## src/rtl/vme_master_cycle.sv

```systemverilog
// Single-word A24/D16 VME bus-cycle initiator with 2-flop DTACK/BERR synchronizers.
// Optional wait-state timeout is compiled in with `define VME_MASTER_TIMEOUT_EN.
module vme_master_cycle #(
  parameter int ADR_SETUP = 2,
  parameter int TIMEOUT   = 255
) (
  input  logic        FASTCLK,
  input  logic        RST,
  input  logic        REQ,
  input  logic        REQ_WRITE,
  input  logic [22:0] REQ_ADR,
  input  logic [5:0]  REQ_AM,
  input  logic [15:0] REQ_DATA,
  output logic        BUSY,
  output logic        DONE,
  output logic        ERR,
  output logic [15:0] RD_DATA,
  output logic [22:0] ADR,
  output logic [5:0]  AM,
  output logic        AS_B,
  output logic        DS0_B,
  output logic        DS1_B,
  output logic        LWORD_B,
  output logic        WRITE_B,
  output logic [15:0] D_OUT,
  output logic        D_OE,
  input  logic [15:0] D_IN,
  input  logic        DTACK_B,
  input  logic        BERR_B
);

  typedef enum logic [2:0] {IDLE, SETUP, ASTB, DSTB, WACK, REL, WREL, FIN} state_t;

  state_t      state;
  logic [1:0]  dtk_sync, berr_sync;
  logic        dtk_s, berr_s;
  logic [7:0]  setup_cnt;
  logic        err_r;
  logic        tmo_hit;

  assign LWORD_B = 1'b1;
  assign dtk_s   = dtk_sync[1];
  assign berr_s  = berr_sync[1];

  // NOTE: sequential state uses non-blocking assignments so every flop samples pre-edge values.
  always_ff @(posedge FASTCLK or posedge RST) begin
    if (RST) begin
      dtk_sync  <= 2'b00;
      berr_sync <= 2'b00;
    end else begin
      dtk_sync  <= {dtk_sync[0], ~DTACK_B};
      berr_sync <= {berr_sync[0], ~BERR_B};
    end
  end

`ifdef VME_MASTER_TIMEOUT_EN
  logic [7:0] tmo_cnt;
  logic [7:0] tmo_nxt;

  assign tmo_nxt = tmo_cnt + 8'd1;
  assign tmo_hit = (tmo_nxt == 8'(TIMEOUT));

  // Runs only in the two wait states; every other state holds it cleared.
  always_ff @(posedge FASTCLK or posedge RST) begin
    if (RST)                                tmo_cnt <= 8'd0;
    else if (state == WACK || state == WREL) tmo_cnt <= tmo_nxt;
    else                                    tmo_cnt <= 8'd0;
  end
`else
  assign tmo_hit = 1'b0;
`endif

  always_ff @(posedge FASTCLK or posedge RST) begin
    if (RST) begin
      state     <= IDLE;
      ADR       <= '0;
      AM        <= '0;
      D_OUT     <= '0;
      RD_DATA   <= '0;
      AS_B      <= 1'b1;
      DS0_B     <= 1'b1;
      DS1_B     <= 1'b1;
      WRITE_B   <= 1'b1;
      D_OE      <= 1'b0;
      BUSY      <= 1'b0;
      DONE      <= 1'b0;
      ERR       <= 1'b0;
      err_r     <= 1'b0;
      setup_cnt <= '0;
    end else begin
      case (state)
        IDLE: begin
          if (REQ) begin
            ADR       <= REQ_ADR;
            AM        <= REQ_AM;
            D_OUT     <= REQ_DATA;
            WRITE_B   <= ~REQ_WRITE;
            D_OE      <= REQ_WRITE;
            BUSY      <= 1'b1;
            err_r     <= 1'b0;
            setup_cnt <= '0;
            state     <= SETUP;
          end
        end
        SETUP: begin
          if (setup_cnt == 8'(ADR_SETUP - 1)) begin
            AS_B  <= 1'b0;
            state <= ASTB;
          end else begin
            setup_cnt <= setup_cnt + 8'd1;
          end
        end
        ASTB: begin
          DS0_B <= 1'b0;
          DS1_B <= 1'b0;
          state <= DSTB;
        end
        DSTB: state <= WACK;
        WACK: begin
          // BERR is checked first so it wins over a simultaneous DTACK.
          if (berr_s || dtk_s || tmo_hit) begin
            if (berr_s || tmo_hit) begin
              err_r <= 1'b1;
            end else begin
              err_r <= 1'b0;
              if (WRITE_B) RD_DATA <= D_IN;
            end
            AS_B  <= 1'b1;
            DS0_B <= 1'b1;
            DS1_B <= 1'b1;
            D_OE  <= 1'b0;
            state <= REL;
          end
        end
        REL: state <= WREL;
        WREL: begin
          if ((!dtk_s && !berr_s) || tmo_hit) begin
            DONE  <= 1'b1;
            ERR   <= err_r | (tmo_hit & (dtk_s | berr_s));
            BUSY  <= 1'b0;
            state <= FIN;
          end
        end
        FIN: begin
          DONE    <= 1'b0;
          ERR     <= 1'b0;
          WRITE_B <= 1'b1;
          state   <= IDLE;
        end
        default: state <= IDLE;
      endcase
    end
  end

endmodule

```

## config.mk

```make
export PLATFORM = asap7
export DESIGN_NAME = vme_master_cycle
export DESIGN_NICKNAME = d
export VERILOG_FILES = /design/src/rtl/vme_master_cycle.sv
export SDC_FILE = /design/constraint.sdc
export NUM_CORES = 1
export LEC_CHECK = 0
export BUFFER_PORTS_ARGS = -buffer_cell BUFx2_ASAP7_75t_R
export CORE_ASPECT_RATIO = 0.75
export CORE_UTILIZATION = 41
export CORNER = BC
export CTS_CLUSTER_SIZE = 12
export DETAILED_ROUTE_END_ITERATION = 10
export PLACE_DENSITY = 0.67
export SLEW_MARGIN = 20
export SYNTH_ARGS = -nofsm -noshare
export SYNTH_HDL_FRONTEND = slang
export SYNTH_SLANG_ARGS = --single-unit
```

## constraint.sdc

```tcl
# times in ps, capacitances in fF
create_clock -name FASTCLK -period 290 [get_ports FASTCLK]
set_input_delay 14.5 -clock FASTCLK [delete_from_list [all_inputs] [get_ports FASTCLK]]
set_output_delay 14.5 -clock FASTCLK [all_outputs]
set_load 2 [all_outputs]
```

## asap7_excerpts/config.mk

```make
# From asap7/config.mk (excerpt)
# The design's config.mk overrides what is set with ?=.
export DONT_USE_CELLS          = *x1p*_ASAP7* *xp*_ASAP7*
export DONT_USE_CELLS          += SDF* ICG*
export IO_PLACER_H             ?= M4
export IO_PLACER_V             ?= M5
export MIN_ROUTING_LAYER       ?= M2
export MIN_CLK_ROUTING_LAYER   ?= M4
export MAX_ROUTING_LAYER       ?= M7
```

## asap7_excerpts/tech.lef

```lef
# From asap7/lef/asap7_tech_1x_201209.lef (excerpt)
LAYER M1
  TYPE ROUTING ;
  DIRECTION VERTICAL ;
  PITCH 0.036 ;
  WIDTH 0.018 ;
END M1
LAYER M2
  TYPE ROUTING ;
  DIRECTION HORIZONTAL ;
  WIDTH 0.018 ;
  PITCH 0.045 0.036 ;
END M2
LAYER M3
  TYPE ROUTING ;
  DIRECTION VERTICAL ;
  PITCH 0.036 ;
  WIDTH 0.018 ;
END M3
LAYER M4
  TYPE ROUTING ;
  DIRECTION HORIZONTAL ;
  PITCH 0.048 ;
  WIDTH 0.024 ;
END M4
LAYER M5
  TYPE ROUTING ;
  DIRECTION VERTICAL ;
  PITCH 0.048 ;
  WIDTH 0.024 ;
END M5
LAYER M6
  TYPE ROUTING ;
  DIRECTION HORIZONTAL ;
  PITCH 0.064 ;
  WIDTH 0.032 ;
END M6
LAYER M7
  TYPE ROUTING ;
  DIRECTION VERTICAL ;
  PITCH 0.064 ;
  WIDTH 0.032 ;
  TYPE ROUTING ;
  DIRECTION VERTICAL ;
END M7
# From asap7/lef/asap7sc7p5t_28_R_1x_220121a.lef (excerpt)
SITE asap7sc7p5t
  CLASS CORE ;
  SIZE 0.054 BY 0.270 ;
END asap7sc7p5t
```

## asap7_excerpts/setRC.tcl

```tcl
# From asap7/setRC.tcl (excerpt)
# kohm/um and fF/um, for estimates until the routed wires are extracted.
set_layer_rc -layer M2 -resistance 4.62311E-02 -capacitance 1.84542E-01
set_layer_rc -layer M3 -resistance 3.63251E-02 -capacitance 1.53955E-01
set_layer_rc -layer M4 -resistance 2.03083E-02 -capacitance 1.89434E-01
set_layer_rc -layer M5 -resistance 1.93005E-02 -capacitance 1.71593E-01
set_layer_rc -layer M6 -resistance 1.18619E-02 -capacitance 1.76146E-01
set_layer_rc -layer M7 -resistance 1.25311E-02 -capacitance 1.47030E-01
set_wire_rc -signal -resistance 3.23151E-02 -capacitance 1.73323E-01
set_wire_rc -clock -resistance 5.13971E-02 -capacitance 1.44549E-01
```

## asap7_excerpts/cells.lib

```liberty
/* Parts of the Liberty data used for synthesis and timing (excerpt, values as in the source).
   Cells: for some kinds of gate, the type with the most total area after synthesis of the first
   run. It also covers part of the worst setup path after synthesis of the first run. Some of that
   path's arcs have their delay table, in full. Further tables are examples, with their first few
   index points only. Units and nominal conditions, the same in each file, are given once.
   Everything else is left out. */
/* asap7/lib/NLDM/asap7sc7p5t_INVBUF_RVT_FF_nldm_220122.lib.gz */
library (asap7sc7p5t_INVBUF_RVT_FF_nldm_211120) {
  delay_model : table_lookup;
  capacitive_load_unit (1,ff);
  leakage_power_unit : "1pW";
  time_unit : "1ps";
  voltage_unit : "1V";
  input_threshold_pct_fall : 50;
  input_threshold_pct_rise : 50;
  nom_temperature : 0;
  nom_voltage : 0.77;
  output_threshold_pct_fall : 50;
  output_threshold_pct_rise : 50;
  slew_lower_threshold_pct_fall : 10;
  slew_lower_threshold_pct_rise : 10;
  slew_upper_threshold_pct_fall : 90;
  slew_upper_threshold_pct_rise : 90;
  operating_conditions (PVT_0P77V_0C) {
    process : 1;
    temperature : 0;
    voltage : 0.77;
  }
  lu_table_template (delay_template_7x7_x1) {
    variable_1 : input_net_transition;
    variable_2 : total_output_net_capacitance;
  }
  cell (BUFx12f_ASAP7_75t_R) {
    area : 0.26244;
    pin (Y) {
      direction : output;
      function : "A";
      timing () {
        related_pin : "A";
        timing_sense : positive_unate;
        timing_type : combinational;
        cell_fall (delay_template_7x7_x1) {
          index_1 ("5, 10, 20, 40, 80, 160, 320");
          index_2 ("5.76, 11.52, 23.04, 46.08, 92.16, 184.32, 368.64");
          values ( \
            "12.252, 13.9989, 16.9135, 22.1278, 31.9075, 51.2091, 89.6831", \
            "13.8548, 15.603, 18.5397, 23.7199, 33.5404, 52.8436, 91.3182", \
            "16.8647, 18.6264, 21.5805, 26.7748, 36.5894, 55.8234, 94.3049", \
            "21.2243, 23.0763, 26.1282, 31.413, 41.3017, 60.529, 99.0054", \
            "27.3667, 29.3252, 32.5475, 37.9913, 47.9343, 67.343, 105.668", \
            "35.987, 38.1467, 41.6004, 47.2449, 57.2506, 76.5994, 115.15", \
            "48.4865, 50.9096, 54.6943, 60.816, 71.0482, 90.4158, 128.824" \
          );
        }
      }
    }
    pin (A) {
      direction : input;
      capacitance : 2.60175;
    }
  }
}
/* asap7/lib/NLDM/asap7sc7p5t_OA_RVT_FF_nldm_211120.lib.gz */
library (asap7sc7p5t_OA_RVT_FF_nldm_211120) {
  power_lut_template (power_template_7x7_x1) {
    variable_1 : input_transition_time;
    variable_2 : total_output_net_capacitance;
  }
  cell (OA21x2_ASAP7_75t_R) {
    area : 0.10206;
    leakage_power () {
      value : 118.393;
    }
    pin (Y) {
      direction : output;
      function : "(A1 * B) + (A2 * B)";
      internal_power () {
        related_pin : "B";
        when : "(!A1 * A2)";
        rise_power (power_template_7x7_x1) {
          index_1 ("5, 10, 20");
          index_2 ("1.44, 2.88, 5.76");
          values ( \
            "0.2211, 0.231332, 0.242734", \
            "0.215092, 0.224645, 0.236653", \
            "0.210249, 0.217085, 0.221296" \
          );
        }
      }
    }
    pin (A1) {
      direction : input;
      capacitance : 0.618357;
    }
    pin (A2) {
      direction : input;
      capacitance : 0.64849;
    }
    pin (B) {
      direction : input;
      capacitance : 0.636321;
    }
  }
}
/* asap7/lib/NLDM/asap7sc7p5t_SIMPLE_RVT_FF_nldm_211120.lib.gz */
library (asap7sc7p5t_SIMPLE_RVT_FF_nldm_250407) {
  lu_table_template (delay_template_7x7) {
    variable_1 : input_net_transition;
    variable_2 : total_output_net_capacitance;
  }
  cell (NAND2x2_ASAP7_75t_R) {
    area : 0.1458;
    pin (Y) {
      direction : output;
      function : "(!A) + (!B)";
      timing () {
        related_pin : "B";
        timing_sense : negative_unate;
        timing_type : combinational;
        cell_fall (delay_template_7x7) {
          index_1 ("5, 10, 20, 40, 80, 160, 320");
          index_2 ("1.44, 2.88, 5.76, 11.52, 23.04, 46.08, 92.16");
          values ( \
            "5.19586, 6.74077, 9.7204, 15.5943, 27.2733, 50.5912, 97.2108", \
            "6.33679, 8.18775, 11.2237, 17.1119, 28.8092, 52.1383, 98.758", \
            "7.66387, 10.1078, 13.9841, 20.1783, 31.9038, 55.2383, 101.869", \
            "9.16517, 12.4305, 17.5801, 25.558, 38.0818, 61.4642, 108.167", \
            "10.6479, 14.888, 21.7986, 32.4248, 48.6971, 73.8867, 120.57", \
            "11.4928, 17.1735, 26.2761, 40.5253, 62.1803, 94.8745, 145.462", \
            "10.3385, 17.9382, 30.049, 48.7805, 77.8976, 121.511, 187.362" \
          );
        }
      }
    }
    pin (A) {
      direction : input;
      capacitance : 2.09909;
    }
    pin (B) {
      direction : input;
      capacitance : 2.22176;
    }
  }
  cell (OR2x2_ASAP7_75t_R) {
    area : 0.08748;
    cell_leakage_power : 106.799;
    leakage_power () {
      value : 106.799;
    }
    pin (Y) {
      direction : output;
      function : "(A) + (B)";
    }
    pin (A) {
      direction : input;
      capacitance : 0.574119;
    }
    pin (B) {
      direction : input;
      capacitance : 0.572042;
    }
  }
}
/* asap7/lib/NLDM/asap7sc7p5t_SEQ_RVT_FF_nldm_220123.lib */
library (asap7sc7p5t_SEQ_RVT_FF_nldm_220123) {
  power_lut_template (passive_power_template_7x1) {
    variable_1 : input_transition_time;
  }
  cell (DFFASRHQNx1_ASAP7_75t_R) {
    area : 0.37908;
    leakage_power () {
      value : 190.671;
    }
    pin (QN) {
      direction : output;
      function : "IQN";
    }
    pin (CLK) {
      direction : input;
      capacitance : 0.503152;
      internal_power () {
        when : "(!D * !RESETN * !SETN * !QN)";
        rise_power (passive_power_template_7x1) {
          index_1 ("5, 10, 20");
          values ( \
            "0.3345, 0.32966, 0.324972" \
          );
        }
      }
    }
    pin (D) {
      direction : input;
      capacitance : 0.623429;
    }
    pin (RESETN) {
      direction : input;
      capacitance : 0.802909;
    }
    pin (SETN) {
      direction : input;
      capacitance : 1.16446;
    }
    ff (IQN,IQNN) {
      clear : "!SETN";
      clocked_on : "CLK";
      next_state : "!D";
      preset : "!RESETN";
    }
  }
}
```

* After elaboration in Yosys (flattened, before gate mapping)
Cells that the tools add are included.
** Word-level totals
- Output and inout bits :: 70
- Bits in registers :: 84
- Logic and storage cells :: 84
- Bits of input ports :: 67
** Cells by class
- Add/sub/neg operators :: 1
- Mux-type cells :: 28
- Reduce and logical (&&, ||, !) cells :: 22
- Bitwise operators :: 4
- Eq/ne operators :: 13
** Operators with widths (count)
- $pmux 3 s8 :: 1
- $mux 8 :: 2
- $pmux 1 s2 :: 8
- $pmux 8 s2 :: 1
- $reduce_bool 2->1 :: 7
- $eq 3x3->1 const B :: 4
- $mux 1 :: 12
- $mux 3 :: 4
- $reduce_and 3->1 :: 4
- $ne 2x2->1 const B :: 5
- $add 8x1->8 const B :: 1
- $eq 8x1->1 const B :: 1
- $reduce_and 2->1 :: 4
- $reduce_and 4->1 :: 2
- $eq 3x2->1 const B :: 2
- $not 1->1 :: 4
- $eq 3x1->1 const B :: 1
- $logic_not 3->1 :: 1
- $logic_not 1->1 :: 2
- $logic_and 1x1->1 :: 1
- $logic_or 1x1->1 :: 1

* Logic depth before layout (Yosys ltp)
Gate-level depths: netlist of the first run.
- Word-level depth :: 4
- Gate-level depth with buffers :: 7
- Mapped depth without buffers :: 4

* Worst setup path after synthesis of the first run
OpenSTA, ideal clock, no wires.
- Path kind :: reg2reg
- Start :: register state[1]
- End :: register RD_DATA[0]
- Slack :: 119.6 ps
- Required time :: 275.4 ps
- Cell stages (with the launch flop) :: 8
- Path buffers :: 3
- Arrival time :: 155.8 ps
- Cells stage by stage :: DFFASRHQNx1 > BUFx6f > NAND2x2 > OR5x1 > BUFx6f > BUFx12f > NAND2x1 > OA21x2
** On the way
- Longest elaborated chain between the ends :: 2
** RTL lines
- start: declaration :: RTL line 34 : state_t state;
- start signal: assignment :: RTL line 75 : state <= IDLE;
- start signal: assignment :: RTL line 102 : state <= SETUP;
- start signal: assignment :: RTL line 108 : state <= ASTB;
- $eq 3x3->1 :: RTL line 91 : case (state)
- $reduce_and 4->1 (no line)
- end signal: assignment :: RTL line 79 : RD_DATA <= '0;
- end signal: assignment :: RTL line 126 : if (WRITE_B) RD_DATA <= D_IN;
- end: declaration :: RTL line 17 : output logic [15:0] RD_DATA,
Every way passes these cells.
A chain may end at the register's enable or synchronous reset.

* Final worst setup path of the first run
- Start :: register state[2]
- End :: register setup_cnt[6]
** On the way
- Longest elaborated chain between the ends :: 3
- Elaborated cells on any way between the ends :: 7
- Those cells by class :: eq/ne (3); mux (1); reduce/logical (3)
** RTL lines
- $eq 3x1->1 or $logic_not 3->1 (tied branches) :: RTL line 91
- $ne 2x2->1 (no line) or $reduce_bool 2->1 (tied branches)
- $reduce_and 3->1 (no line)
- end signal: assignment :: RTL line 110 : setup_cnt <= setup_cnt + 8'd1;
- end: declaration :: RTL line 37 : logic [7:0] setup_cnt;
Parallel ways exist; a longest one is shown, timed or not.

* The excerpt's cells in the synthesized netlist of the first run
** Instances and area
- DFFASRHQNx1 :: count 84, area of all instances 31.843 um2
- OA21x2 :: count 64, area of all instances 6.532 um2
- OR2x2 :: count 48, area of all instances 4.199 um2
- BUFx12f :: count 2, area of all instances 0.525 um2
- NAND2x2 :: count 1, area of all instances 0.146 um2
- types not in the excerpt (24) :: count 181, area of all instances 13.151 um2
- total :: count 380, area of all instances 56.395 um2

* Cell delays on the worst setup path before layout of the first run
OpenSTA, ideal clock, no wires.
** Launch
- Path kind :: reg2reg
- Clock arrival at the launching flip-flop :: 0.0 ps
** Arcs
- DFFASRHQNx1 :: pins CLK -> QN, edges rise -> rise, slew at the input 0.0 ps, fanout 1, output load 1.33 fF, arc delay 38.4 ps
- BUFx6f :: pins A -> Y, edges rise -> rise, slew at the input 17.7 ps, fanout 9, output load 7.50 fF, arc delay 17.3 ps
- NAND2x2 :: pins B -> Y, edges rise -> fall, slew at the input 11.1 ps, fanout 4, output load 2.92 fF, arc delay 8.4 ps
- OR5x1 :: pins E -> Y, edges fall -> fall, slew at the input 10.7 ps, fanout 1, output load 1.33 fF, arc delay 35.1 ps
- BUFx6f :: pins A -> Y, edges fall -> fall, slew at the input 14.8 ps, fanout 5, output load 8.05 fF, arc delay 17.6 ps
- BUFx12f :: pins A -> Y, edges fall -> fall, slew at the input 10.4 ps, fanout 10, output load 10.81 fF, arc delay 15.5 ps
- NAND2x1 :: pins B -> Y, edges fall -> rise, slew at the input 9.0 ps, fanout 1, output load 0.64 fF, arc delay 7.3 ps
- OA21x2 :: pins B -> Y, edges rise -> rise, slew at the input 12.5 ps, fanout 1, output load 0.62 fF, arc delay 16.1 ps
** End of the path
- Arrival time :: 155.7 ps
- Required time :: 275.4 ps
- Slack :: 119.6 ps

==> results of run 1 <==
-- worst max path at each step --
stage,slack [ps],endpoint,from
3_3_place_gp,85,setup_cnt[6],state[2]
3_5_place_dp,81,setup_cnt[6],state[2]
5_1_grt,65,RD_DATA[13],state[1]
2_1_floorplan,53,AS_B,RST
6_report,71,setup_cnt[6],state[2]
4_1_cts,74,RD_DATA[2],state[1]
-- where the power goes --
part / internal [uW] / switching, uW / leakage, uW
logic: 53.7 / 38.5 / 0.0370
registers: 251 / 0.646 / 0.00865
clock network: 90.4 / 166 / 0.00116
-- routing by layer --
metal	wire, um	vias to the layer above
M6	0	0
M4	126	88
M7	0	-
M5	79	0
M1	-	1888
M2	444	2545
M3	656	290
-- placed cells by master (no fill, tap or decap), types with 3 or more instances in the layout --
| master | count |
|---|---|
| OR3x1 | 6 |
| OAI21x1 | 7 |
| AND4x1 | 4 |
| BUFx2 | 320 |
| OR2x2 | 48 |
| OR4x1 | 3 |
| DFFASRHQNx1 | 84 |
| OA21x2 | 64 |
| INVx4 | 4 |
| AND3x1 | 8 |
| NAND2x1 | 19 |
| NOR2x1 | 3 |
| BUFx4 | 9 |
| TIEHIx1 | 85 |
| INVx1 | 84 |
| AND2x2 | 6 |
| AO21x1 | 7 |
| BUFx3 | 6 |
-- worst max-delay path: stages, from the launching register on --
cell         delay (ps)
DFFASRHQNx1          68
INVx1                27
OR3x1                30
BUFx6f               22
OA211x2              41
AO21x1               16
-- through the flow --
stage / utilization (%) / cell area (um2)
after floorplan: - / 60.1
after global placement: 52.4 / 70.6
after detailed placement: 52.4 / 70.6
after CTS: 60.9 / 82.1
after global routing: 63.5 / 85.6
final: 63.5 / 85.6
-- cell families after synthesis --
| logic type | after synthesis | synth area share, % |
|---|---|---|
| DFF | 84 | 56.5 |
| other | 1 | 0.0776 |
| xor gates and xnor gates | 2 | 0.569 |
| AOI/OAI and AO/OA | 86 | 16.1 |
| buffers and inverters | 106 | 10.7 |
| and+or+nand+nor | 101 | 16.2 |
-- registers in the layout, summed over array words and instances, names as in the netlist --
| register | flops |
|---|---|
| ADR | 23 |
| D_OUT | 16 |
| RD_DATA | 16 |
| setup_cnt | 8 |
| AM | 6 |
| state | 3 |
| berr_sync | 2 |
| dtk_sync | 2 |
| AS_B | 1 |
| BUSY | 1 |
| DONE | 1 |
| DS1_B | 1 |
| D_OE | 1 |
| ERR | 1 |
| WRITE_B | 1 |
| err_r | 1 |
-- cell type report --
| type | instances | area, um2 | share of cell area (%) |
|---|---|---|---|
| tie cells | 85 | 3.72 | 4.34 |
| clock buffers | 9 | 0.919 | 1.07 |
| inverters | 85 | 3.73 | 4.36 |
| clock inverters | 7 | 0.627 | 0.732 |
| multi-input cells | 189 | 18.5 | 21.6 |
| flip-flops and latches | 84 | 31.8 | 37.2 |
| repair buffers | 328 | 24.1 | 28.2 |
| well taps | 74 | 2.16 | 2.52 |
-- what timing repair did --
action                                 in CTS  in global routing
setup buffers                               0                  0
endpoints found under the hold margin      91                 61
hold buffers                              136                 49
==> summary.md, run 1 <==
| Metric | Value |
|---|---|
| Status | finished, final reports clean |
| Busiest grt layer | M2 |
| Ports | 137 |
| Count of standard-cell rows | 37 |
| Sink Count | 84 |
| Mapped Cells | 380 |
| Min-Delay Startpoint | REQ_AM[0] |
| Finish-stage setup viols | 0 |
| Grt M3 use | 16.3% |
| R2r startpoint | state[2] |
| Die Area | 189 um2 |
| ANT cells | 0 |
| Average size of a mapped cell | 0.148 um2 |
| Setup Skew | 3.00 ps |
| CTS Root Buffer Type | BUFx4 |
| Routed WL | 1310 um |
| Endpoint, Worst Hold | AM[0] |
| Setup WS pre-CTS | 80.9 ps |
| Core area | 135 um2 |
| Ys flop type | DFFASRHQNx1 |
| Fmax | 4.56 GHz |
| Post-synth ARST share | 100% |
| Dpl hpwl | 822 um |
| Vias | 4811 |
| CP max FO | 41 |
| Congestion Overflow GR | 0 |
| DIE WIDTH | 15.5 um |
| DRC | 0 |
| First-pass GRT wire length | 2000 um |
| Fillers | 695 |
| WL per Instance | 1.52 um |
| Max H-tree Level | 3 |
| Period utilization | 75.6% |
| Cts bufs inserted | 9 |
| Setup Crit Path Kind | flop to flop |
| Post-synthesis cell type count | 29 |
| Count leader, synth | INVx1 |
| Pre-antenna DRT Iters | 4 |
| M4 Track Usage GR | 3.73% |
| CTS tree | built |
| Worst IR Drop VDD | 0.00252 V |
| Worst skew pair latency | 49 ps |
| RePlAce Congestion | 0.553 |
| Commonest cells post-synth | INVx1 (85), DFFASRHQNx1 (84), OA21x2 (64) |
| WP data arrival | 266 ps |
| Synth top area share | 56.5% |
| GR M2 Demand/Resource | 16.7% |
| Vias in the first global route | 4483 |
| Final Hold Viols | 0 |
| Share of cells above drive strength 1 | 59.6% |
| Worst EP required | 337 ps |
| Clock buffer depth | 2 |
| Fin nets | 849 |
| P_leak | 0.0468 uW |
| Hold depth | 4 |
| Worst setup slack after layout | 70.8 ps |
| FF-to-FF End | setup_cnt[6] |
| Placed Cells | 660 |
| Clock Pin Slew Worst Setup and Hold Paths | 20 ps |
| Setup TNS | 0 ps |
| Die H | 12.2 um |
| Largest net degree at the start of global routing | 42 |
| Crit. End Element | flop |
| Slew @ Worst Pin | 98.9 ps |
| Starting Density | 41.8% |
| GRT Overall Usage | 8.17% |
| Routed vias/inst | 5.59 |
| Register area share after synthesis | 56.5% |
| Mapped Area | 56.4 um2 |
| # resized after CTS | 0 |
| Ys Warns | 1 |
| Flops & latches, synth | 84 |
| Top post-synthesis cells by area | DFFASRHQNx1 (56%), OA21x2 (12%), OR2x2 (7.4%) |
| Pins Over Slew Limit | 0 |
| Finished Layout Cells | 861 |
| Routed Antenna Nets | 0 |
| Starting DRT DRC Count | 88 |
| Port bufs | 135 |
| Max-slew headroom | 69.1% |
| Power Density | 7000 nW/um2 |
| FF-to-FF setup slack | 71 ps |
| Hold Path Class | input pin to flop |
| Post-route minimum period | 219 ps |
| Area Overhead vs Synth | 51.9% |
| Cell taking the most area after synthesis | DFFASRHQNx1 |
| RSZ-0062 raised after global routing | false |
| Total power | 600 uW |
| Critical path launch point type | flop |
| Reg2Reg Depth | 5 |
| WHS | 2.37 ps |
| Max cap viols | 0 |
(Power assumes the default switching activity.)
==> inputs of run 2 (changes only) <==
--- a/config.mk
+++ b/config.mk
@@ -11,7 +11,7 @@
 export CORNER = BC
 export CTS_CLUSTER_SIZE = 12
 export DETAILED_ROUTE_END_ITERATION = 10
-export PLACE_DENSITY = 0.67
+export PLACE_DENSITY = 0.69
 export SLEW_MARGIN = 20
 export SYNTH_ARGS = -nofsm -noshare
 export SYNTH_HDL_FRONTEND = slang
==> constraint.sdc (replaced) <==
# times in ps, capacitances in fF
create_clock -name FASTCLK -period 200 [get_ports FASTCLK]
set_input_delay 10 -clock FASTCLK [delete_from_list [all_inputs] [get_ports FASTCLK]]
set_output_delay 10 -clock FASTCLK [all_outputs]
set_load 2 [all_outputs]
==> summary.md, run 2 (synthesized netlist as in run 1, its figures left out) <==
| Metric | Value |
|---|---|
| Slowest cell on the critical path | DFFASRHQNx1 (unchanged) |
| Peak per-stage delay on the critical path | 50 ps (was 68 ps) |
| Dpl cell area | 71.0 um2 (was 70.6 um2) |
| Clock Pin Slew Worst Setup and Hold Paths | 18 ps (was 20 ps) |
| Finished Layout Cells | 876 (was 861) |
| Starting DRT DRC Count | 116 (was 88) |
| Status | finished, final reports clean (unchanged) |
| Placed Cells | 663 (was 660) |
| WP data arrival | 229 ps (was 266 ps) |
| Core area | 135 um2 (unchanged) |
| Setup Skew | 3.31 ps (was 3.00 ps) |
| Sw Pwr | 267 uW (was 205 uW) |
| Largest net degree at the start of global routing | 48 (was 42) |
| Hold Path Class | input pin to flop (unchanged) |
| Total power | 886 uW (was 600 uW) |
| Port bufs | 135 (unchanged) |
| Die H | 12.2 um (unchanged) |
| Fin nets | 864 (was 849) |
| DIE WIDTH | 15.5 um (unchanged) |
| Routed vias/inst | 5.51 (was 5.59) |
| Starting Density | 41.8% (unchanged) |
| Post-route cell area | 87.1 um2 (was 85.6 um2) |
| Busiest grt layer | M3 (was M2) |
| Ports | 137 (unchanged) |
| P_leak | 0.0493 uW (was 0.0468 uW) |
| ANT cells | 0 (unchanged) |
| Crit-path cells | BUFx3 > AND4x1 > BUFx8 > OR2x2 > OA21x2 > BUFx2 (was INVx1 > OR3x1 > BUFx6f > OA211x2 > AO21x1) |
| DRC | 0 (unchanged) |
| Power Density | 10200 nW/um2 (was 7000 nW/um2) |
| Share of cells above drive strength 1 | 60.3% (was 59.6%) |
| First-pass GRT wire length | 2090 um (was 2000 um) |
| Hold depth | 5 (was 4) |
| Fmax | 5.15 GHz (was 4.56 GHz) |
| Critical path launch point type | flop (unchanged) |
| Area Overhead vs Synth | 54.5% (was 51.9%) |
| Dpl hpwl | 828 um (was 822 um) |
| Grt M3 use | 17.7% (was 16.3%) |
| Flop pwr share | 41.3% (was 41.9%) |
| Max reg flops | 23 (unchanged) |
| Clock buffer depth | 2 (unchanged) |
| Post-route minimum period | 194 ps (was 219 ps) |
| Setup TNS | 0 ps (unchanged) |
| Pre-antenna DRT Iters | 4 (unchanged) |
| Routed WL | 1310 um (about the same) |
| Die Area | 189 um2 (unchanged) |
| Largest reg by FF count | ADR (unchanged) |
| Max-slew headroom | 63.5% (was 69.1%) |
| Highest-count cells in the layout ignoring fill and taps | BUFx2 (334), TIEHIx1 (85), DFFASRHQNx1 (84), INVx1 (84), OA21x2 (64) (was BUFx2 (320), TIEHIx1 (85), DFFASRHQNx1 (84), INVx1 (84), OA21x2 (64)) |
| Cts bufs inserted | 9 (unchanged) |
| Count of standard-cell rows | 37 (unchanged) |
| CTS Root Buffer Type | BUFx4 (unchanged) |
| Worst skew pair latency | 48 ps (was 49 ps) |
| Vias in the first global route | 4805 (was 4483) |
| Congestion Overflow GR | 0 (unchanged) |
| RePlAce Congestion | 0.533 (was 0.553) |
| Max cap viols | 0 (unchanged) |
| Max H-tree Level | 3 (unchanged) |
| Crit. End Element | flop (unchanged) |
| Pins Over Slew Limit | 0 (unchanged) |
| Final Hold Viols | 0 (unchanged) |
| Regs by FF count | ADR: 23 flops, D_OUT: 16 flops, RD_DATA: 16 flops (unchanged) |
| Period utilization | 97.1% (was 75.6%) |
| Worst IR Drop VDD | 0.00422 V (was 0.00252 V) |
| Sink Count | 84 (unchanged) |
| M4 Track Usage GR | 3.64% (was 3.73%) |
| Part of the power in the clock network | 44.8% (was 42.7%) |
| Vias | 4830 (was 4811) |
| Post-CTS setup buffer count | 0 (unchanged) |
| WL per Instance | 1.50 um (was 1.52 um) |
| RSZ-0062 raised after global routing | false (unchanged) |
| CP max FO | 47 (was 41) |
| Routed Antenna Nets | 0 (unchanged) |
| Most common cell after layout, fill and taps aside | BUFx2 (unchanged) |
| Combinational power share | 14.0% (was 15.4%) |
| Setup Crit Path Kind | flop to flop (unchanged) |
| Slew @ Worst Pin | 117 ps (was 98.9 ps) |
| Switching share of power | 30.1% (was 34.1%) |
| GR M2 Demand/Resource | 17.0% (was 16.7%) |
| Finish-stage setup viols | 0 (unchanged) |
| Internal power | 619 uW (was 395 uW) |
| Fillers | 717 (was 695) |
| Worst EP required | 235 ps (was 337 ps) |
| GRT Overall Usage | 8.48% (was 8.17%) |
| Reg2Reg Depth | 6 (was 5) |
| CTS tree | built (unchanged) |
run 2: stage by stage:
step / hold WS, ps / util (%) / setup slack [ps]
floorplan: 3.54 / - / 29.6
global placement: 15.8 / 52.7 / 24.9
detailed placement: 15.8 / 52.7 / 22.9
CTS: -26.4 / 61.4 / 8.17
global route: 4.17 / 64.6 / 0.455
finish: 6.81 / 64.6 / 5.81
run 2: final cells by class:
type | instances | area, um2 | share of cell area (%)
tie | 85 | 3.72 | 4.27
inverter | 85 | 3.73 | 4.28
clock buffer | 13 | 1.47 | 1.69
multi-input combinational | 189 | 18.5 | 21.2
timing repair buffer | 343 | 25.5 | 29.2
tap | 74 | 2.16 | 2.48
sequential | 84 | 31.8 | 36.5
clock inverter | 3 | 0.233 | 0.268
run 2: power by group through the flow:
stage / registers [uW] / clock network [uW] / logic (uW)
final: 366 / 397 / 124
after floorplan: 377 / 0 / 29.1
after detailed placement: 377 / 0 / 63.7
after CTS: 366 / 405 / 104
after global routing: 365 / 418 / 131
after global placement: 377 / 0 / 63.5
run 2: what timing repair did:
action / 4_1_cts / 5_1_grt
setup endpoints to repair: 0 / 1
hold buffers: 138 / 59
gates resized for setup: 0 / 1
hold endpoints to repair: 91 / 47
run 2: layer usage:
layer | vias to the layer above | wire length [um]
M7 | - | 0
M2 | 2539 | 443
M3 | 290 | 690
M5 | 0 | 65
M6 | 0 | 0
M4 | 83 | 111
M1 | 1918 | -
run 2: final timing paths:
path,slack (ps),endpoint,from
min,7,WRITE_B,REQ_WRITE
max reg2reg,6,ADR[16],state[1]
min in group asynchronous,7,dtk_sync[1],RST
min reg2reg,29,berr_sync[1],berr_sync[0]
max,6,ADR[16],state[1]
max in group asynchronous,123,err_r,RST
run 2: worst max-delay path: cells and delay by family (launching register included):
kind            cells  cell delay [ps]
flops               1               50
compound gates      1               16
buf+inv             3               64
simple gates        2               44
